==> src/rtl/crc_pkg.sv <==
// crc_pkg: shared definitions for the serial CRC engine and its CAN destuffer.
//   crc_state_t     - engine FSM state encoding
//   CAN_CRC15_POLY  - CAN CRC-15 generator polynomial (x^15 term implicit)
//   CAN_CRC15_INIT  - CAN CRC-15 start value
//   CAN_STUFF_LEN   - run length of equal bits after which a stuff bit follows
package crc_pkg;

  typedef enum logic [1:0] {
    ST_IDLE     = 2'd0,
    ST_DATA     = 2'd1,
    ST_TX_SHIFT = 2'd2,
    ST_RX_CRC   = 2'd3
  } crc_state_t;

  localparam logic [14:0] CAN_CRC15_POLY = 15'h4599;
  localparam logic [14:0] CAN_CRC15_INIT = 15'h0000;
  localparam int unsigned CAN_STUFF_LEN  = 5;

endpackage

==> src/rtl/can_destuff.sv <==
// can_destuff: in-line CAN bit destuffer (only built with CRC_DESTUFF_EN).
// Tracks the previous bit and the current run length. Once STUFF_LEN equal
// bits have been seen, the next strobed bit is a stuff bit: it is not passed
// on, and the run restarts at 1 with its value. A stuff bit equal to the
// previous bit is a violation.
// Ports:
//   clk, rst    - clock, synchronous active-high reset
//   clear       - restart run tracking (new frame)
//   din         - serial bit
//   din_valid   - strobe qualifying din (already gated by the caller)
//   absorb      - din is a data bit and should be absorbed (combinational)
//   stuff_err   - din is a stuff bit with the wrong polarity (combinational)
`ifdef CRC_DESTUFF_EN
module can_destuff #(
  parameter int unsigned STUFF_LEN = 5
) (
  input  logic clk,
  input  logic rst,
  input  logic clear,
  input  logic din,
  input  logic din_valid,
  output logic absorb,
  output logic stuff_err
);

  localparam int unsigned RUN_W = $clog2(STUFF_LEN + 1);

  logic             prev_q;
  logic [RUN_W-1:0] run_q;
  logic             stuff_slot;

  assign stuff_slot = (run_q == RUN_W'(STUFF_LEN));
  assign absorb     = din_valid && !stuff_slot;
  assign stuff_err  = din_valid && stuff_slot && (din == prev_q);

  always_ff @(posedge clk) begin
    if (rst || clear) begin
      run_q  <= '0;
      prev_q <= 1'b0;
    end else if (din_valid) begin
      // A stuff bit, the first bit, or a polarity change all start a new run.
      if (stuff_slot || (run_q == '0) || (din != prev_q)) begin
        run_q <= RUN_W'(1);
      end else begin
        run_q <= run_q + RUN_W'(1);
      end
      prev_q <= din;
    end
  end

endmodule
`endif

==> src/rtl/crc_serial_engine.sv <==
// crc_serial_engine: parametrised bit-serial CRC engine (CAN TX/RX datapath).
// Absorbs data bits on din_valid strobes, then either shifts the CRC out
// MSB-first (transmit, check_mode=0) or absorbs the received CRC field and
// reports crc_ok (receive, check_mode=1).
//
// Optional feature macro: CRC_DESTUFF_EN -- in-line CAN destuffing of din in
// DATA and RX_CRC; stuff violations pulse stuff_err and drop to IDLE.
// Without it every strobed bit is absorbed and stuff_err is tied 0.
//
// Ports:
//   clk, rst        - clock, synchronous active-high reset
//   start           - begin new frame (aborts any frame in progress)
//   check_mode      - sampled with start: 0 transmit, 1 receive
//   din, din_valid  - serial data bit and its one-cycle strobe
//   last            - with din_valid: final data bit of the frame
//   crc_bit         - serial CRC output, MSB first
//   crc_bit_valid   - crc_bit is valid
//   crc_bit_ready   - consumer accepts crc_bit
//   crc             - live CRC register
//   busy            - engine is not idle
//   done            - one-cycle end-of-frame pulse
//   crc_ok          - receive result, valid with done, held until next start
//   stuff_err       - one-cycle stuff violation pulse
//
// Handshake: a CRC bit transfers on every rising clk edge where
// crc_bit_valid && crc_bit_ready; crc_bit stays stable while valid is high
// and ready is low; ready without valid has no effect.
module crc_serial_engine
  import crc_pkg::*;
#(
  parameter int unsigned      CRC_W = 15,
  parameter logic [CRC_W-1:0] POLY  = CRC_W'(CAN_CRC15_POLY),
  parameter logic [CRC_W-1:0] INIT  = CRC_W'(CAN_CRC15_INIT)
) (
  input  logic             clk,
  input  logic             rst,
  input  logic             start,
  input  logic             check_mode,
  input  logic             din,
  input  logic             din_valid,
  input  logic             last,
  output logic             crc_bit,
  output logic             crc_bit_valid,
  input  logic             crc_bit_ready,
  output logic [CRC_W-1:0] crc,
  output logic             busy,
  output logic             done,
  output logic             crc_ok,
  output logic             stuff_err
);

  crc_state_t       state_q, state_d;
  logic [CRC_W-1:0] crc_q, crc_d;
  logic [5:0]       cnt_q, cnt_d;
  logic             mode_q, mode_d;
  logic             done_q, done_d;
  logic             ok_q, ok_d;
  logic             serr_q, serr_d;

  logic             bit_strobe;
  logic             absorb;
  logic             stuff_viol;
  logic [CRC_W-1:0] crc_step_v;
  logic             last_cnt;

  function automatic logic [CRC_W-1:0] crc_step(input logic [CRC_W-1:0] c,
                                                input logic             b);
    logic fb;
    fb = c[CRC_W-1] ^ b;
    return {c[CRC_W-2:0], 1'b0} ^ (fb ? POLY : '0);
  endfunction

  // start has priority over a coincident data strobe, so mask it here.
  assign bit_strobe = din_valid && !start &&
                      ((state_q == ST_DATA) || (state_q == ST_RX_CRC));

`ifdef CRC_DESTUFF_EN
  can_destuff #(
    .STUFF_LEN (CAN_STUFF_LEN)
  ) u_destuff (
    .clk       (clk),
    .rst       (rst),
    .clear     (start),
    .din       (din),
    .din_valid (bit_strobe),
    .absorb    (absorb),
    .stuff_err (stuff_viol)
  );
`else
  assign absorb     = bit_strobe;
  assign stuff_viol = 1'b0;
`endif

  assign crc_step_v = crc_step(crc_q, din);
  assign last_cnt   = (cnt_q == 6'(CRC_W - 1));

  always_comb begin
    state_d = state_q;
    crc_d   = crc_q;
    cnt_d   = cnt_q;
    mode_d  = mode_q;
    done_d  = 1'b0;
    ok_d    = ok_q;
    serr_d  = 1'b0;
    if (start) begin
      state_d = ST_DATA;
      crc_d   = INIT;
      cnt_d   = '0;
      mode_d  = check_mode;
      ok_d    = 1'b0;
    end else begin
      unique case (state_q)
        ST_IDLE: begin
        end
        ST_DATA: begin
          if (stuff_viol) begin
            state_d = ST_IDLE;
            serr_d  = 1'b1;
          end else if (absorb) begin
            crc_d = crc_step_v;
            if (last) begin
              state_d = mode_q ? ST_RX_CRC : ST_TX_SHIFT;
              cnt_d   = '0;
            end
          end
        end
        ST_TX_SHIFT: begin
          if (crc_bit_ready) begin
            crc_d = {crc_q[CRC_W-2:0], 1'b0};
            cnt_d = cnt_q + 6'd1;
            if (last_cnt) begin
              state_d = ST_IDLE;
              done_d  = 1'b1;
            end
          end
        end
        ST_RX_CRC: begin
          if (stuff_viol) begin
            state_d = ST_IDLE;
            serr_d  = 1'b1;
          end else if (absorb) begin
            crc_d = crc_step_v;
            cnt_d = cnt_q + 6'd1;
            if (last_cnt) begin
              state_d = ST_IDLE;
              done_d  = 1'b1;
              // Message followed by its own CRC leaves a zero remainder.
              ok_d    = (crc_step_v == '0);
            end
          end
        end
        default: state_d = ST_IDLE;
      endcase
    end
  end

  always_ff @(posedge clk) begin
    if (rst) begin
      state_q <= ST_IDLE;
      crc_q   <= INIT;
      cnt_q   <= '0;
      mode_q  <= 1'b0;
      done_q  <= 1'b0;
      ok_q    <= 1'b0;
      serr_q  <= 1'b0;
    end else begin
      state_q <= state_d;
      crc_q   <= crc_d;
      cnt_q   <= cnt_d;
      mode_q  <= mode_d;
      done_q  <= done_d;
      ok_q    <= ok_d;
      serr_q  <= serr_d;
    end
  end

  assign crc_bit_valid = (state_q == ST_TX_SHIFT);
  assign crc_bit       = crc_bit_valid ? crc_q[CRC_W-1] : 1'b0;
  assign crc           = crc_q;
  assign busy          = (state_q != ST_IDLE);
  assign done          = done_q;
  assign crc_ok        = ok_q;
  assign stuff_err     = serr_q;

endmodule

==> config.mk <==
export PLATFORM = asap7
export DESIGN_NAME = crc_serial_engine
export DESIGN_NICKNAME = d
export VERILOG_FILES = /design/src/rtl/crc_pkg.sv /design/src/rtl/can_destuff.sv /design/src/rtl/crc_serial_engine.sv
export SDC_FILE = /design/constraint.sdc
export NUM_CORES = 1
export LEC_CHECK = 0
export BUFFER_PORTS_ARGS = -buffer_cell BUFx2_ASAP7_75t_R
export CORE_ASPECT_RATIO = 2
export CORE_UTILIZATION = 35
export CORNER = TC
export CTS_CLUSTER_DIAMETER = 5
export CTS_CLUSTER_SIZE = 20
export DETAILED_ROUTE_END_ITERATION = 10
export MAX_ROUTING_LAYER = M5
export SYNTH_ARGS = -nofsm -noshare
export SYNTH_HDL_FRONTEND = slang
export SYNTH_SLANG_ARGS = --single-unit
==> constraint.sdc <==
# times in ps, capacitances in fF
create_clock -name clk -period 220 [get_ports clk]
set_input_delay 44 -clock clk [delete_from_list [all_inputs] [get_ports clk]]
set_output_delay 44 -clock clk [all_outputs]
set_load 10 [all_outputs]
==> asap7_excerpts/config.mk <==
# From asap7/config.mk (excerpt)
# The design's config.mk overrides what is set with ?=.
export DONT_USE_CELLS          = *x1p*_ASAP7* *xp*_ASAP7*
export DONT_USE_CELLS          += SDF* ICG*
export IO_PLACER_H             ?= M4
export IO_PLACER_V             ?= M5
export PLACE_DENSITY ?= 0.60
export MIN_ROUTING_LAYER       ?= M2
export MIN_CLK_ROUTING_LAYER   ?= M4
export MAX_ROUTING_LAYER       ?= M7
==> asap7_excerpts/tech.lef <==
# From asap7/lef/asap7_tech_1x_201209.lef (excerpt)
LAYER M1
  TYPE ROUTING ;
  DIRECTION VERTICAL ;
  PITCH 0.036 ;
  WIDTH 0.018 ;
END M1
LAYER M2
  TYPE ROUTING ;
  DIRECTION HORIZONTAL ;
  WIDTH 0.018 ;
  PITCH 0.045 0.036 ;
END M2
LAYER M3
  TYPE ROUTING ;
  DIRECTION VERTICAL ;
  PITCH 0.036 ;
  WIDTH 0.018 ;
END M3
LAYER M4
  TYPE ROUTING ;
  DIRECTION HORIZONTAL ;
  PITCH 0.048 ;
  WIDTH 0.024 ;
END M4
LAYER M5
  TYPE ROUTING ;
  DIRECTION VERTICAL ;
  PITCH 0.048 ;
  WIDTH 0.024 ;
END M5
LAYER M6
  TYPE ROUTING ;
  DIRECTION HORIZONTAL ;
  PITCH 0.064 ;
  WIDTH 0.032 ;
END M6
LAYER M7
  TYPE ROUTING ;
  DIRECTION VERTICAL ;
  PITCH 0.064 ;
  WIDTH 0.032 ;
  TYPE ROUTING ;
  DIRECTION VERTICAL ;
END M7
# From asap7/lef/asap7sc7p5t_28_R_1x_220121a.lef (excerpt)
SITE asap7sc7p5t
  CLASS CORE ;
  SIZE 0.054 BY 0.270 ;
END asap7sc7p5t
==> asap7_excerpts/setRC.tcl <==
# From asap7/setRC.tcl (excerpt)
# Resistance in kohm and capacitance in fF, per um of wire. Final timing uses extracted values instead.
set_layer_rc -layer M2 -resistance 4.62311E-02 -capacitance 1.84542E-01
set_layer_rc -layer M3 -resistance 3.63251E-02 -capacitance 1.53955E-01
set_layer_rc -layer M4 -resistance 2.03083E-02 -capacitance 1.89434E-01
set_layer_rc -layer M5 -resistance 1.93005E-02 -capacitance 1.71593E-01
set_layer_rc -layer M6 -resistance 1.18619E-02 -capacitance 1.76146E-01
set_layer_rc -layer M7 -resistance 1.25311E-02 -capacitance 1.47030E-01
set_wire_rc -signal -resistance 3.23151E-02 -capacitance 1.73323E-01
set_wire_rc -clock -resistance 5.13971E-02 -capacitance 1.44549E-01
==> asap7_excerpts/cells.lib <==
/* Parts of the Liberty data used for synthesis and timing (excerpt, values as in the source). It
   holds, for a selection of cell families, the type with the most instances after synthesis (run
   1). Some cells of the worst setup path after synthesis (run 1) are included. Delay tables are
   given for some arcs of that path, cut to the rows and columns near its slews and loads. Of an
   arc's conditions, only those that set its delay on the path are kept. The other tables are
   samples, cut to their first index points. All files have the units and conditions of the first.
   Everything else is left out. */
/* asap7/lib/NLDM/asap7sc7p5t_INVBUF_RVT_TT_nldm_220122.lib.gz */
library (asap7sc7p5t_INVBUF_RVT_TT_nldm_211120) {
  delay_model : table_lookup;
  capacitive_load_unit (1,ff);
  leakage_power_unit : "1pW";
  time_unit : "1ps";
  voltage_unit : "1V";
  nom_temperature : 25;
  nom_voltage : 0.7;
  operating_conditions (PVT_0P7V_25C) {
    process : 1;
    temperature : 25;
    voltage : 0.7;
  }
  lu_table_template (delay_template_7x7_x1) {
    variable_1 : input_net_transition;
    variable_2 : total_output_net_capacitance;
  }
  cell (INVx1_ASAP7_75t_R) {
    area : 0.04374;
    leakage_power () {
      value : 51.1588;
    }
    pin (Y) {
      direction : output;
      function : "!A";
    }
    pin (A) {
      direction : input;
      capacitance : 0.619928;
    }
  }
  cell (INVx3_ASAP7_75t_R) {
    area : 0.0729;
    pin (Y) {
      direction : output;
      function : "!A";
      timing () {
        related_pin : "A";
        timing_sense : negative_unate;
        timing_type : combinational;
        cell_fall (delay_template_7x7_x1) {
          index_1 ("40, 80");
          index_2 ("2.88, 5.76, 11.52");
          values ( \
            "14.5221, 19.9901, 28.1584", \
            "19.1248, 26.7309, 38.0251" \
          );
        }
      }
    }
    pin (A) {
      direction : input;
      capacitance : 1.76686;
    }
  }
}
/* asap7/lib/NLDM/asap7sc7p5t_OA_RVT_TT_nldm_211120.lib.gz */
library (asap7sc7p5t_OA_RVT_TT_nldm_211120) {
  lu_table_template (delay_template_7x7_x1) {
    variable_1 : input_net_transition;
    variable_2 : total_output_net_capacitance;
  }
  power_lut_template (power_template_7x7_x1) {
    variable_1 : input_transition_time;
    variable_2 : total_output_net_capacitance;
  }
  cell (OA211x2_ASAP7_75t_R) {
    area : 0.11664;
    leakage_power () {
      value : 158.446;
    }
    pin (Y) {
      direction : output;
      function : "(A1 * B * C) + (A2 * B * C)";
      internal_power () {
        related_pin : "C";
        when : "(!A1 * A2 * B)";
        rise_power (power_template_7x7_x1) {
          index_1 ("5, 10, 20");
          index_2 ("1.44, 2.88");
          values ( \
            "0.182451, 0.188444", \
            "0.18054, 0.186668", \
            "0.179179, 0.184837" \
          );
        }
      }
    }
    pin (A1) {
      direction : input;
      capacitance : 0.488092;
    }
    pin (A2) {
      direction : input;
      capacitance : 0.516908;
    }
    pin (B) {
      direction : input;
      capacitance : 0.393812;
    }
    pin (C) {
      direction : input;
      capacitance : 0.404454;
    }
  }
  cell (OAI21x1_ASAP7_75t_R) {
    area : 0.11664;
    pin (Y) {
      direction : output;
      function : "(!A1 * !A2) + (!B)";
      timing () {
        related_pin : "B";
        timing_sense : negative_unate;
        timing_type : combinational;
        when : "(!A1 * A2)";
        cell_rise (delay_template_7x7_x1) {
          index_1 ("10, 20");
          index_2 ("0.72, 1.44");
          values ( \
            "7.60253, 9.22537", \
            "10.0604, 12.2765" \
          );
        }
      }
    }
    pin (A1) {
      direction : input;
      capacitance : 1.1124;
    }
    pin (A2) {
      direction : input;
      capacitance : 0.952497;
    }
    pin (B) {
      direction : input;
      capacitance : 1.25069;
    }
  }
}
/* asap7/lib/NLDM/asap7sc7p5t_SEQ_RVT_TT_nldm_220123.lib */
library (asap7sc7p5t_SEQ_RVT_TT_nldm_220123) {
  power_lut_template (passive_power_template_7x1) {
    variable_1 : input_transition_time;
  }
  cell (DFFHQNx1_ASAP7_75t_R) {
    area : 0.2916;
    leakage_power () {
      value : 229.737;
    }
    pin (QN) {
      direction : output;
      function : "IQN";
    }
    pin (CLK) {
      direction : input;
      capacitance : 0.474736;
      internal_power () {
        when : "(!D * !QN)";
        fall_power (passive_power_template_7x1) {
          index_1 ("5, 10");
          values ( \
            "0.573837, 0.570405" \
          );
        }
      }
    }
    pin (D) {
      direction : input;
      capacitance : 0.558822;
    }
    ff (IQN,IQNN) {
      clocked_on : "CLK";
      next_state : "!D";
    }
  }
}
/* asap7/lib/NLDM/asap7sc7p5t_SIMPLE_RVT_TT_nldm_211120.lib.gz */
library (asap7sc7p5t_SIMPLE_RVT_TT_nldm_211120) {
  lu_table_template (delay_template_7x7_x1) {
    variable_1 : input_net_transition;
    variable_2 : total_output_net_capacitance;
  }
  cell (AND3x4_ASAP7_75t_R) {
    area : 0.20412;
    pin (Y) {
      direction : output;
      function : "(A * B * C)";
      timing () {
        related_pin : "B";
        timing_sense : positive_unate;
        timing_type : combinational;
        cell_fall (delay_template_7x7_x1) {
          index_1 ("20, 40");
          index_2 ("2.88, 5.76");
          values ( \
            "30.9397, 34.4089", \
            "38.1604, 41.6169" \
          );
        }
      }
    }
    pin (A) {
      direction : input;
      capacitance : 0.994911;
    }
    pin (B) {
      direction : input;
      capacitance : 0.952843;
    }
    pin (C) {
      direction : input;
      capacitance : 0.984791;
    }
  }
  cell (NAND2x1_ASAP7_75t_R) {
    area : 0.08748;
    leakage_power () {
      value : 91.2355;
    }
    pin (Y) {
      direction : output;
      function : "(!A) + (!B)";
    }
    pin (A) {
      direction : input;
      capacitance : 0.990183;
    }
    pin (B) {
      direction : input;
      capacitance : 0.990331;
    }
  }
  cell (OR3x1_ASAP7_75t_R) {
    area : 0.08748;
    pin (Y) {
      direction : output;
      function : "(A) + (B) + (C)";
      timing () {
        related_pin : "C";
        timing_sense : positive_unate;
        timing_type : combinational;
        cell_fall (delay_template_7x7_x1) {
          index_1 ("5, 10");
          index_2 ("0.72, 1.44, 2.88");
          values ( \
            "27.9606, 31.5357, 37.4773", \
            "29.074, 32.6708, 38.621" \
          );
        }
      }
    }
    pin (A) {
      direction : input;
      capacitance : 0.591509;
    }
    pin (B) {
      direction : input;
      capacitance : 0.553062;
    }
    pin (C) {
      direction : input;
      capacitance : 0.553348;
    }
  }
}
---- After elaboration in Yosys (flattened, before gate mapping) ----
Index checks and enable logic that the tools add are counted.
cells by class
  equality and inequality tests ........... 13
  bitwise gates (word level) .............. 2
  $add $sub $neg .......................... 1
  multiplexer cells ....................... 22
  reductions and logical operators ........ 15
operators with widths
  operator                                                                  number
  15-bit 2-to-1 mux                                                         3
  15-bit case mux with 2 select lines                                       1
  6-bit 2-to-1 mux                                                          4
  6-bit case mux with 3 select lines                                        1
  15-bit zero test                                                          1
  15-bit bitwise XOR                                                        1
  2-bit 2-to-1 mux                                                          5
  5-bit AND reduction                                                       2
  3-bit inequality test (second input constant)                             3
  6-bit by 1-bit adder with 6-bit output (second input constant)            1
  6-bit by 4-bit == test with 1-bit output (second input constant)          1
  1-bit 2-to-1 mux                                                          6
  2-bit inequality test (second input constant)                             3
  2-bit case mux with 3 select lines                                        1
  3-bit AND reduction                                                       2
  2-bit == test (second input constant)                                     2
  2-bit by 1-bit inequality test with 1-bit output (second input constant)  2
  2-bit nonzero test                                                        2
  4-bit nonzero test                                                        1
  2-bit OR reduction                                                        2
  3-bit by 2-bit inequality test with 1-bit output (second input constant)  1
  3-bit nonzero test                                                        1
  2-bit by 1-bit == test with 1-bit output (second input constant)          1
  1-bit logical AND                                                         2
  4 further kinds                                                           4
word-level totals
  register bits ........................... 26
  output and inout bits ................... 21
  input bits .............................. 8
  logic and storage cells ................. 60

---- Longest topological paths before layout ----
Gate-level depths: netlist (run 1).
  depth after elaboration ................. 6
  mapped depth ............................ 8

---- Least setup slack after synthesis (run 1) ----
Ideal clock, no wire load.
  kind .................................... register to register
  start point ............................. reg state_q[1]
  end point ............................... reg crc_q[3] (netlist: crc[3])
  path slack .............................. -28.2 ps
  clock period less this slack ............ 248.2 ps
  data arrival time ....................... 227.0 ps
  required time ........................... 198.8 ps
  stages on the path, launching flop included .. 8
  cell sequence ........................... DFFHQNx1 INVx3 AND3x4 OR2x6 BUFx12f BUFx12f OR3x1 OAI21x1
between the ends
  longest elaborated chain between the ends .. 5
  elaborated cells between the ends (all ways) .. 11
  classes of those cells .................. eq/ne (5); mux (1); reduce/logical (5)
RTL lines
  item                                                                       line                                               RTL
  from (decl)                                                                crc_serial_engine.sv:52                            crc_state_t state_q, state_d;
  from (signal assigned)                                                     crc_serial_engine.sv:167                           state_q <= state_d;
  2-bit by 1-bit == test with 1-bit output or 2-bit == test (tied branches)  crc_serial_engine.sv:75, crc_serial_engine.sv:112
  1-bit logical OR                                                           crc_serial_engine.sv:75                            ((state_q == ST_DATA) || (state_q == ST_RX_CRC));
  1-bit logical AND                                                          crc_serial_engine.sv:74                            assign bit_strobe = din_valid && !start &&
  2-bit by 1-bit inequality test with 1-bit output (no source line)          -
  3-bit AND reduction (no source line)                                       -
  to (signal assigned)                                                       crc_serial_engine.sv:168                           crc_q <= crc_d;
  to (decl)                                                                  crc_serial_engine.sv:53                            logic [CRC_W-1:0] crc_q, crc_d;
Parallel ways exist; a longest one is shown, timed or not.
A chain may end at the register's enable or synchronous reset.

---- Worst setup path in the final report (run 1) ----
  start point ............................. reg state_q[1]
  end point ............................... out crc_bit
between the ends
  longest elaborated chain between the ends .. 2
RTL lines
  item              line                      RTL
  2-bit == test     crc_serial_engine.sv:177  assign crc_bit_valid = (state_q == ST_TX_SHIFT);
  1-bit 2-to-1 mux  crc_serial_engine.sv:178  assign crc_bit = crc_bit_valid ? crc_q[CRC_W-1] : 1'b0;
  to (decl)         crc_serial_engine.sv:42   output logic crc_bit,
No other way between the ends.

---- Cells and area after synthesis (run 1), for the excerpt's cell types ----
cells by type
  cell type         number  area (µm²)
  DFFHQNx1          26      7.582
  INVx1             22      0.962
  OA211x2           12      1.400
  NAND2x1           12      1.050
  OAI21x1           11      1.283
  OR3x1             8       0.700
  AND3x4            1       0.204
  INVx3             1       0.073
  other types (22)  54      6.430
  total             147     19.683

---- Slew, load and delay along the worst setup path after synthesis (run 1) ----
Ideal clock, no wire load.
launch
  kind .................................... register to register
  launch clock arrival .................... 0.0 ps
arcs
  cell type  timing arc  edge in and out  slew at the input (ps)  load capacitance (fF)  arc delay (ps)
  DFFHQNx1   CLK -> QN   rise -> rise     0.0                     4.88                   67.2
  INVx3      A -> Y      rise -> fall     53.5                    4.16                   18.8
  AND3x4     B -> Y      fall -> fall     21.1                    4.78                   33.6
  OR2x6      A -> Y      fall -> fall     15.2                    2.34                   27.7
  BUFx12f    A -> Y      fall -> fall     10.7                    9.69                   20.0
  BUFx12f    A -> Y      fall -> fall     11.1                    7.72                   19.3
  OR3x1      C -> Y      fall -> fall     9.8                     1.25                   31.7
  OAI21x1    B -> Y      fall -> rise     16.0                    0.56                   8.6
at the end point
  data arrival time ....................... 227.0 ps
  required time ........................... 198.8 ps
  path slack .............................. -28.2 ps

==> results of run 1 <==
per-layer routing:
layer / global-route usage (%) / up-vias
M7: - / -
M6: - / 0
M5: 2.219 / 0
M4: 1.266 / 17
M3: 14.24 / 84
M2: 11.47 / 832
M1: - / 631
cells in the final DEF, fill, tap and decap left out, drive strengths merged:
| master | instances |
|---|---|
| XNOR2 | 6 |
| BUF | 77 |
| INV | 24 |
| NAND2 | 13 |
| OAI21 | 11 |
| OR3 | 8 |
| AND2 | 5 |
| TIELO | 1 |
| AOI21 | 2 |
| AO21 | 5 |
| NOR2 | 5 |
| OR2 | 6 |
| AND4 | 4 |
| OR4 | 2 |
| OA21 | 2 |
| OAI22 | 1 |
| AND5 | 1 |
| OA211 | 12 |
| AND3 | 7 |
| XOR2 | 3 |
| DFFHQN | 26 |
power by group through the flow:
stage	sequential (mW)	clock [mW]	combinational, mW
after CTS	0.143	0.0620	0.0493
after detailed placement	0.150	0	0.0415
after floorplan	0.150	0	0.0351
after global placement	0.150	0	0.0413
after global routing	0.143	0.0667	0.0533
final	0.143	0.0619	0.0518
flip-flops by register name, indices dropped and copies added, names as in the netlist:
| signal | cells |
|---|---|
| crc_ok | 1 |
| cnt_q | 6 |
| done | 1 |
| mode_q | 1 |
| state_q | 2 |
| crc | 15 |
stage by stage:
step           cells  hold WS, ps  utilization [%]  instance area [um2]
2_1_floorplan    147        38.71                -                19.68
3_3_place_gp     264        62.17            45.79                24.61
3_5_place_dp     264        62.96            45.79                24.61
4_1_cts          291        14.80            52.14                28.02
5_1_grt          297        12.78            53.91                28.97
6_report         297        14.50            53.91                28.97
layout make-up:
type / instances / area [um2]
fillers: 293 / 24.77
multi-input cells: 93 / 10.59
flip-flops and latches: 26 / 7.582
repair buffers: 74 / 7.086
well taps: 76 / 2.216
inverters: 23 / 1.166
clock buffers: 3 / 0.2187
clock inverters: 1 / 0.07290
tie cells: 1 / 0.04374
timing repair:
action / 4_1_cts / 5_1_grt
endpoints found under the setup margin: 29 / 36
setup buffers: 20 / 6
gates cloned: 3 / 0
gates resized for setup: 42 / 13
hold endpoints to repair: 1 / 0
pin swaps: 10 / 7
hold buffers: 1 / 0
critical path: stages (launching register included):
cell	delay, ps
DFFHQNx1	69
INVx3	15
BUFx6f	17
AND3x1	27
BUFx6f	24
cell families after synthesis:
logic type             share of synthesized area [%]
AO/OA/AOI/OAI                                  18.81
buffers and inverters                          11.11
AND/OR/NAND/NOR                                23.85
flip-flops                                     38.52
other                                         0.2222
XOR/XNOR                                       7.481
worst max-delay path by stage:
stage                                  startpoint               endpoint  slack [ps]
after global placement    state_q[0]$_SDFFE_PP0P_  cnt_q[1]$_SDFFE_PP0P_          -2
final                     state_q[1]$_SDFFE_PP0P_                crc_bit         -30
after CTS                 state_q[1]$_SDFFE_PP0P_                crc_bit         -31
after floorplan           state_q[1]$_SDFFE_PP0P_    crc[3]$_SDFFE_PP0P_         -28
after detailed placement  state_q[0]$_SDFFE_PP0P_  cnt_q[5]$_SDFFE_PP0P_          -8
after global routing      state_q[1]$_SDFFE_PP0P_                crc_bit         -37
==> results.md, run 1 <==
* Status: complete, but fails checks
* Violated checks: setup timing
* R2R Path End: cnt_q[3]$_SDFFE_PP0P_
* Fin crit period at 250.1 ps
* Wl on M2 at 143 um
* P_int at 182.1 uW
* Nature of the critical path endpoint: output pin
* Initial core utilization at 36.62%
* CTS buffer count at 3
* CORE AREA at 53.74 um2
* Crit path kind: reg -> out
* Layout Skew at 4.470 ps
* Setup tns final at -263.9 ps
* CTS Root Cell: BUFx2
* Uppermost layer routed: M5
* Clk Latency, worst-skew pair at 52 ps
* Ys async rst share at 0%
* Seq/Total Area, Yosys at 38.52%
* Fraction of layout cells with a size suffix above 1 at 57.01%
* Fin. Hold Viols at 0
* Area contributors post-synth: DFFHQNx1 (39%), OA211x2 (7.1%), OAI21x1 (6.5%)
* # DRC at 0
* Chip Height at 12.60 um
* Syn_area_per_cell at 0.1339 um2
* Clock Path Buffers at 2
* Sw power at 74.31 uW
* Maximum vdd drop at 4870 uV
* Primary FF master, synth: DFFHQNx1
* Max_cap viols at 0
* Drt total wl at 458 um
* Crit path arrival time at 206 ps
* FMAX at 3999 MHz
* HP Class: in -> reg
* M4 Routed Length at 29 um
* Via-per-instance ratio at 5.266
* Clock power share at 24.1%
* Die area at 92.03 um2
* Crit Path Max Fanout at 2
* # setup viols final at 25
* Vias at 1564
* Post-synthesis cell count at 147
* Worst-Margin Slew at 50.67 ps
* FF-to-FF Start: state_q[1]$_SDFFE_PP0P_
* Logic pwr share at 20.2%
* Final worst slack at -30.06 ps
* Worst slew margin at 84.17%
* DP HPWL at 315.5 um
* Global-route wire length before repair at 714 um
* M3 wire length at 267 um
* Sequential power share at 55.6%
* Synth warn at 1
* CTS tree: built
* Sw Share at 28.98%
* Final ANT Viol Nets at 0
* Hold wc startpoint: rst
* Critical Path RT at 176 ps
* CTS sink count at 26
* Total global routing overflow at 0
* R2R setup slack at -19 ps
* Post-detailed-route wirelength per cell at 1.542 um
* Clock Pin Slew Worst Setup and Hold Paths at 48 ps
* Pwr Density at 8852 nW/um2
* R2R cell count at 7
* Most numerous cell in the Yosys netlist: DFFHQNx1
* TritonRoute pass-1 iters at 2
* Post-Syn Nets at 155
* Hold path cells at 3
* Share of the synthesized area in the top cell type at 38.52%
* P&R area growth vs syn at 47.19%
* Post-Syn Area at 19.68 um2
* IO Count at 29
* Die span in x at 7.302 um
* I/O Buffers at 27
* Rows at 38
* Post-synthesis cell type count at 30
* Initial drt markers at 31
* Synth Register Bits at 26
* Leading cell types by count after synthesis: DFFHQNx1 (26), INVx1 (22), NAND2x1 (12), OA211x2 (12), OAI21x1 (11)
* CP startpoint kind: flip-flop
* Hold-critical path endpoint: state_q[0]$_SDFFE_PP0P_
* Fin. max-slew vios at 0
* Tcrit/Tclk final at 113.7%
* Yosys top cell by area: DFFHQNx1
* RSZ-0062 raised after global routing: true
* Nets at 230
* Largest net degree at the start of global routing at 16
* Placer Congestion at 0.5788
* Total GRT Usage at 7.981%
* ANT cells at 0
* Pwr Total at 256.5 uW
* Leak Pwr at 34.72 nW
* H-Tree Depth at 1
* Vias in the first global route at 1579
* Pre-CTS setup slack at -7.996 ps
(Power assumes the default switching activity.)
==> run 2: changes to the inputs <==
--- a/config.mk
+++ b/config.mk
@@ -7,7 +7,7 @@
 export LEC_CHECK = 0
 export BUFFER_PORTS_ARGS = -buffer_cell BUFx2_ASAP7_75t_R
 export CORE_ASPECT_RATIO = 2
-export CORE_UTILIZATION = 35
+export CORE_UTILIZATION = 27
 export CORNER = TC
 export CTS_CLUSTER_DIAMETER = 5
 export CTS_CLUSTER_SIZE = 20
==> run 2 against run 1 <==
Net effect:
- the run still ends with setup timing unresolved
- die area up 23%
- largest cell class unchanged
- worst setup slack better by 4.2 ps
- total power grew 5.6%
- sequential power hardly changed
- utilization fell by 13 points
- first-iteration DRC count shrank 61%
- clock-buffer cell count is 1 higher
- global-route usage shrank 1.7 points
==> results.md, run 2 (same netlist as run 1, synthesis figures left out) <==
* Status: complete, but fails checks
* Violated checks: setup timing
* Pwr Total at 270.7 uW
* Maximum vdd drop at 3149 uV
* Global-route wire length before repair at 677 um
* Layout Skew at 2.797 ps
* Leak Pwr at 34.48 nW
* Logic pwr share at 18.6%
* R2R cell count at 8
* Critical Path RT at 176 ps
* Hold-critical path endpoint: state_q[0]$_SDFFE_PP0P_
* Sequential power share at 53.0%
* Total global routing overflow at 0
* Fin crit period at 245.9 ps
* # setup viols final at 26
* FF-to-FF Start: state_q[1]$_SDFFE_PP0P_
* Worst slew margin at 84.16%
* RSZ-0062 raised after global routing: true
* R2R Path End: cnt_q[3]$_SDFFE_PP0P_
* Initial drt markers at 12
* Sw Share at 26.48%
* Via-per-instance ratio at 4.866
* CTS buffer count at 3
* CP startpoint kind: flip-flop
* Fin. Hold Viols at 0
* Most frequent cells in the layout: BUFx3 (44), DFFHQNx1 (26), BUFx6f (17), INVx1 (16)
* Hold wc startpoint: rst
* CTS tree: built
* Max reg flops at 15
* Sw power at 71.70 uW
* Clock Pin Slew Worst Setup and Hold Paths at 28 ps
* H-Tree Depth at 1
* Drt total wl at 445 um
* Inst Count DP at 281
* Chip Height at 14.07 um
* Vias at 1489
* Largest net degree at the start of global routing at 15
* ANT cells at 0
* Pwr Density at 9298 nW/um2
* Initial core utilization at 27.64%
* Crit Path Max Fanout at 3
* Die area at 113.1 um2
* Placer Congestion at 0.5519
* Vias in the first global route at 1523
* P_int at 199.0 uW
* IO Count at 29
* CTS Hold Buffers Added at 0
* Die span in x at 8.037 um
* CORE AREA at 71.21 um2
* HP Class: in -> reg
* Fin. max-slew vios at 0
* Post-detailed-route wirelength per cell at 1.454 um
* Crit path kind: reg -> out
* Final ANT Viol Nets at 0
* Clock Path Buffers at 2
* P&R area growth vs syn at 47.93%
* R2R setup slack at -23 ps
* TritonRoute pass-1 iters at 2
* I/O Buffers at 27
* CTS sink count at 26
* # DRC at 0
* Clk Latency, worst-skew pair at 55 ps
* Tcrit/Tclk final at 111.8%
* Final worst slack at -25.90 ps
* Worst-Margin Slew at 50.67 ps
* Clock power share at 28.4%
* Finished Layout Cells at 306
* FMAX at 4067 MHz
* Fraction of layout cells with a size suffix above 1 at 54.13%
* Crit path arrival time at 202 ps
* Hold path cells at 2
* DP HPWL at 334.7 um
* Commonest non-fill, non-tap cell in the layout: BUFx3
* Nature of the critical path endpoint: output pin
* Nets at 227
* Total GRT Usage at 6.232%
* CTS Root Cell: BUFx4
* Max_cap viols at 0
* Rows at 44
[run 2: cell types whose count changed in the layout (fill, tap and decap cells not counted), sizes merged]
cell | before | now
INV | 24 | 23
BUF | 77 | 75
[run 2: timing repair]
item / CTS / global route
pin swaps: 7 / 8
setup endpoints to repair: 27 / 36
resized for setup: 41 / 15
setup buffers: 12 / 8
gates cloned: 2 / 1
[run 2: per-stage QoR]
step	hold WS, ps	cell area [um2]	util (%)	setup TNS, ps	worst slack, ps
after floorplan	38.71	19.68	-	-336.4	-27.94
after global placement	63.03	25.40	35.67	-19.50	-4.925
after detailed placement	63.80	25.40	35.67	-51.68	-9.627
after CTS	1.398	27.99	39.31	-79.35	-25.62
after global routing	0.9333	29.12	40.89	-421.5	-31.32
final	1.152	29.12	40.89	-270.4	-25.90
[run 2: metal layers]
metal / global-route usage, % / up-vias / routed length [um]
M7: - / - / 0
M1: - / 625 / -
M5: 1.467 / 0 / 13
M2: 8.355 / 783 / 146
M6: - / 0 / 0
M3: 11.85 / 65 / 262
M4: 1.152 / 16 / 21
[run 2: power by group through the flow]
stage	clock, mW	combinational (mW)	sequential (mW)
3_3_place_gp	0	0.0423	0.150
6_report	0.0769	0.0504	0.143
3_5_place_dp	0	0.0424	0.150
5_1_grt	0.0811	0.0521	0.144
4_1_cts	0.0772	0.0485	0.144
2_1_floorplan	0	0.0351	0.150
[run 2: critical path, stage by stage (launching register included)]
cell      delay, ps
DFFHQNx1         64
INVx3            14
BUFx6f           18
AND3x1           26
BUFx6f           24
[run 2: layout make-up]
| cell class | count | area, um2 |
|---|---|---|
| repair buffers | 71 | 7.057 |
| inverters | 23 | 1.123 |
| flip-flops and latches | 26 | 7.582 |
| well taps | 88 | 2.566 |
| tie cells | 1 | 0.04374 |
| multi-input cells | 93 | 10.32 |
| fillers | 376 | 42.09 |
| clock buffers | 4 | 0.4228 |
[run 2: worst max-delay path by stage]
stage                       startpoint               endpoint  slack (ps)  depth (start not counted)
6_report       state_q[1]$_SDFFE_PP0P_                crc_bit         -26                          4
2_1_floorplan  state_q[1]$_SDFFE_PP0P_    crc[3]$_SDFFE_PP0P_         -28                          7
5_1_grt        state_q[1]$_SDFFE_PP0P_                crc_bit         -31                          4
3_5_place_dp   state_q[0]$_SDFFE_PP0P_  cnt_q[1]$_SDFFE_PP0P_         -10                          5
3_3_place_gp   state_q[0]$_SDFFE_PP0P_  cnt_q[1]$_SDFFE_PP0P_          -5                          5
4_1_cts        state_q[1]$_SDFFE_PP0P_                crc_bit         -26                          4
==> run 3: changes to the inputs <==
--- a/config.mk
+++ b/config.mk
@@ -13,6 +13,7 @@
 export CTS_CLUSTER_SIZE = 20
 export DETAILED_ROUTE_END_ITERATION = 10
 export MAX_ROUTING_LAYER = M5
+export REMOVE_ABC_BUFFERS = 1
 export SYNTH_ARGS = -nofsm -noshare
 export SYNTH_HDL_FRONTEND = slang
 export SYNTH_SLANG_ARGS = --single-unit
==> run 3 against run 2 <==
Net effect:
- clock skew grew 0.52 ps
- clock power is 2% lower
- largest cell class unchanged
- fmax up 3.1%
- register-to-register slack improved by 19 ps
- critical path type unchanged
- sequential cell count unchanged
- via count fell by 4.6%
- first-iteration DRC count grew 75%
- worst hold slack improved by 1.0 ps
- global-route usage decreased by 0.34 points
- routed wire length fell by 6.3%
- clock-buffer cell count unchanged
- worst setup slack better by 7.4 ps
- the run still ends with setup timing unresolved
==> results.md, run 3 (same netlist as run 1, synthesis figures left out) <==
* Critical Path RT at 176 ps
* Max reg flops at 15
* Pre-CTS setup slack at -3.686 ps
* Finished Layout Cells at 295
* RSZ-0062 raised after global routing: true
* Crit path kind: reg -> out
* Nets at 216
* Maximum vdd drop at 1921 uV
* CTS Root Cell: BUFx4
* Chip Height at 14.07 um
* Total global routing overflow at 0
* P&R area growth vs syn at 40.15%
* FF-to-FF Start: state_q[0]$_SDFFE_PP0P_
* Clock Pin Slew Worst Setup and Hold Paths at 28 ps
* Post-Layout Inst Area at 27.59 um2
* Nature of the critical path endpoint: output pin
* Fin crit period at 238.5 ps
* # setup viols final at 5
* Max_cap viols at 0
* Hold path cells at 2
* Layout Skew at 3.315 ps
* # DRC at 0
* Final ANT Viol Nets at 0
* Most Used Layer, Global Route: M3
* Initial drt markers at 21
* IO Count at 29
* Worst-Margin Slew at 51.05 ps
* Setup crit end: crc_bit
* Crit path arrival time at 195 ps
* HP Class: in -> reg
* Most frequent cells in the layout: BUFx3 (40), DFFHQNx1 (26), INVx1 (17)
* Violated checks: setup timing
* Sw Share at 26.19%
* Sw power at 69.55 uW
* CTS tree: built
* CTS buffer count at 3
* Pwr Total at 265.6 uW
* Rows at 44
* Logic pwr share at 17.6%
* M3 wire length at 239 um
* M4 Routed Length at 14 um
* Via-per-instance ratio at 4.814
* Tcrit/Tclk final at 108.4%
* M3 usage at 10.86%
* ANT cells at 0
* Global-route wire length before repair at 648 um
* H-Tree Depth at 1
* Pwr Density at 9629 nW/um2
* Total GRT Usage at 5.895%
* Leak Pwr at 30.72 nW
* Fin. Hold Viols at 0
* Status: complete, but fails checks
* Largest net degree at the start of global routing at 25
* Crit Path Max Fanout at 2
* Vias at 1420
* R2R setup slack at -3 ps
* Die area at 113.1 um2
* Die span in x at 8.037 um
* CORE AREA at 71.21 um2
* P_int at 196.0 uW
* Dpl cell area at 25.05 um2
* Inst Count DP at 277
* DP HPWL at 316.3 um
* Vias in the first global route at 1438
* Initial core utilization at 27.64%
* R2R cell count at 6
* Crit. Startpoint: crc[14]$_SDFFE_PP0P_
* Placer Congestion at 0.5217
* CP startpoint kind: flip-flop
* M2 usage at 8.724%
* Clock power share at 28.5%
* CTS sink count at 26
* Clock Path Buffers at 2
* Sequential power share at 54.0%
* Post-detailed-route wirelength per cell at 1.414 um
* Fin Hold WS at 2.179 ps
* Clk Latency, worst-skew pair at 55 ps
* TritonRoute pass-1 iters at 2
* Fin. max-slew vios at 0
* Wl on M2 at 152 um
* Fraction of layout cells with a size suffix above 1 at 51.21%
* Commonest non-fill, non-tap cell in the layout: BUFx3
* FMAX at 4192 MHz
* Worst slew margin at 84.05%
* Grt M4 use at 0.6479%
* Final worst slack at -18.54 ps
* I/O Buffers at 27
* Drt total wl at 417 um
* R2R Path End: cnt_q[1]$_SDFFE_PP0P_
run 3: timing repair:
action / 4_1_cts / 5_1_grt
setup endpoints to repair: 18 / 28
pin swaps: 1 / 10
resized for setup: 31 / 8
hold buffers: 0 / 0
setup buffers: 8 / 7
cloned: 0 / 1
run 3: cell type report:
type / instances / area [um2]
Clock buffer: 4 / 0.4228
Fill cell: 386 / 43.62
Inverter: 23 / 1.108
Multi-Input combinational cell: 91 / 10.06
Sequential cell: 26 / 7.582
Tap cell: 88 / 2.566
Tie cell: 1 / 0.04374
Timing Repair Buffer: 62 / 5.803
run 3: how the worst min path moves through the flow:
| stage | startpoint | to | slack [ps] |
|---|---|---|---|
| 6_report | rst | state_q[0]$_SDFFE_PP0P_ | 2 |
| 5_1_grt | rst | state_q[0]$_SDFFE_PP0P_ | 3 |
| 4_1_cts | rst | state_q[0]$_SDFFE_PP0P_ | 2 |
| 3_5_place_dp | rst | state_q[0]$_SDFFE_PP0P_ | 65 |
| 3_3_place_gp | rst | state_q[0]$_SDFFE_PP0P_ | 64 |
| 2_1_floorplan | rst | state_q[0]$_SDFFE_PP0P_ | 39 |
run 3: critical path, stage by stage, from the launching register on:
cell and delay (ps):
DFFHQNx1 57, BUFx3 24, INVx2 8, AND3x1 26
BUFx6f 24
run 3: power groups by stage:
stage / clock network (mW) / registers [mW] / logic, mW
global placement: 0 / 0.150 / 0.0424
floorplan: 0 / 0.151 / 0.0287
finish: 0.0756 / 0.143 / 0.0466
detailed placement: 0 / 0.150 / 0.0425
CTS: 0.0773 / 0.143 / 0.0459
global route: 0.0792 / 0.144 / 0.0487
run 3: stage by stage:
stage	util, %	TNS, ps
2_1_floorplan	-	-131.6
3_3_place_gp	35.18	-3.229
3_5_place_dp	35.18	-9.940
4_1_cts	37.69	-47.33
5_1_grt	38.74	-93.46
6_report	38.74	-46.26
run 3: routing by layer:
layer  vias up  part of all wire, %
M1         602                    -
M2         756                   36
M3          47                   57
M4          15                  3.4
M5           0                  2.4
M6           0                    0
M7           -                    0
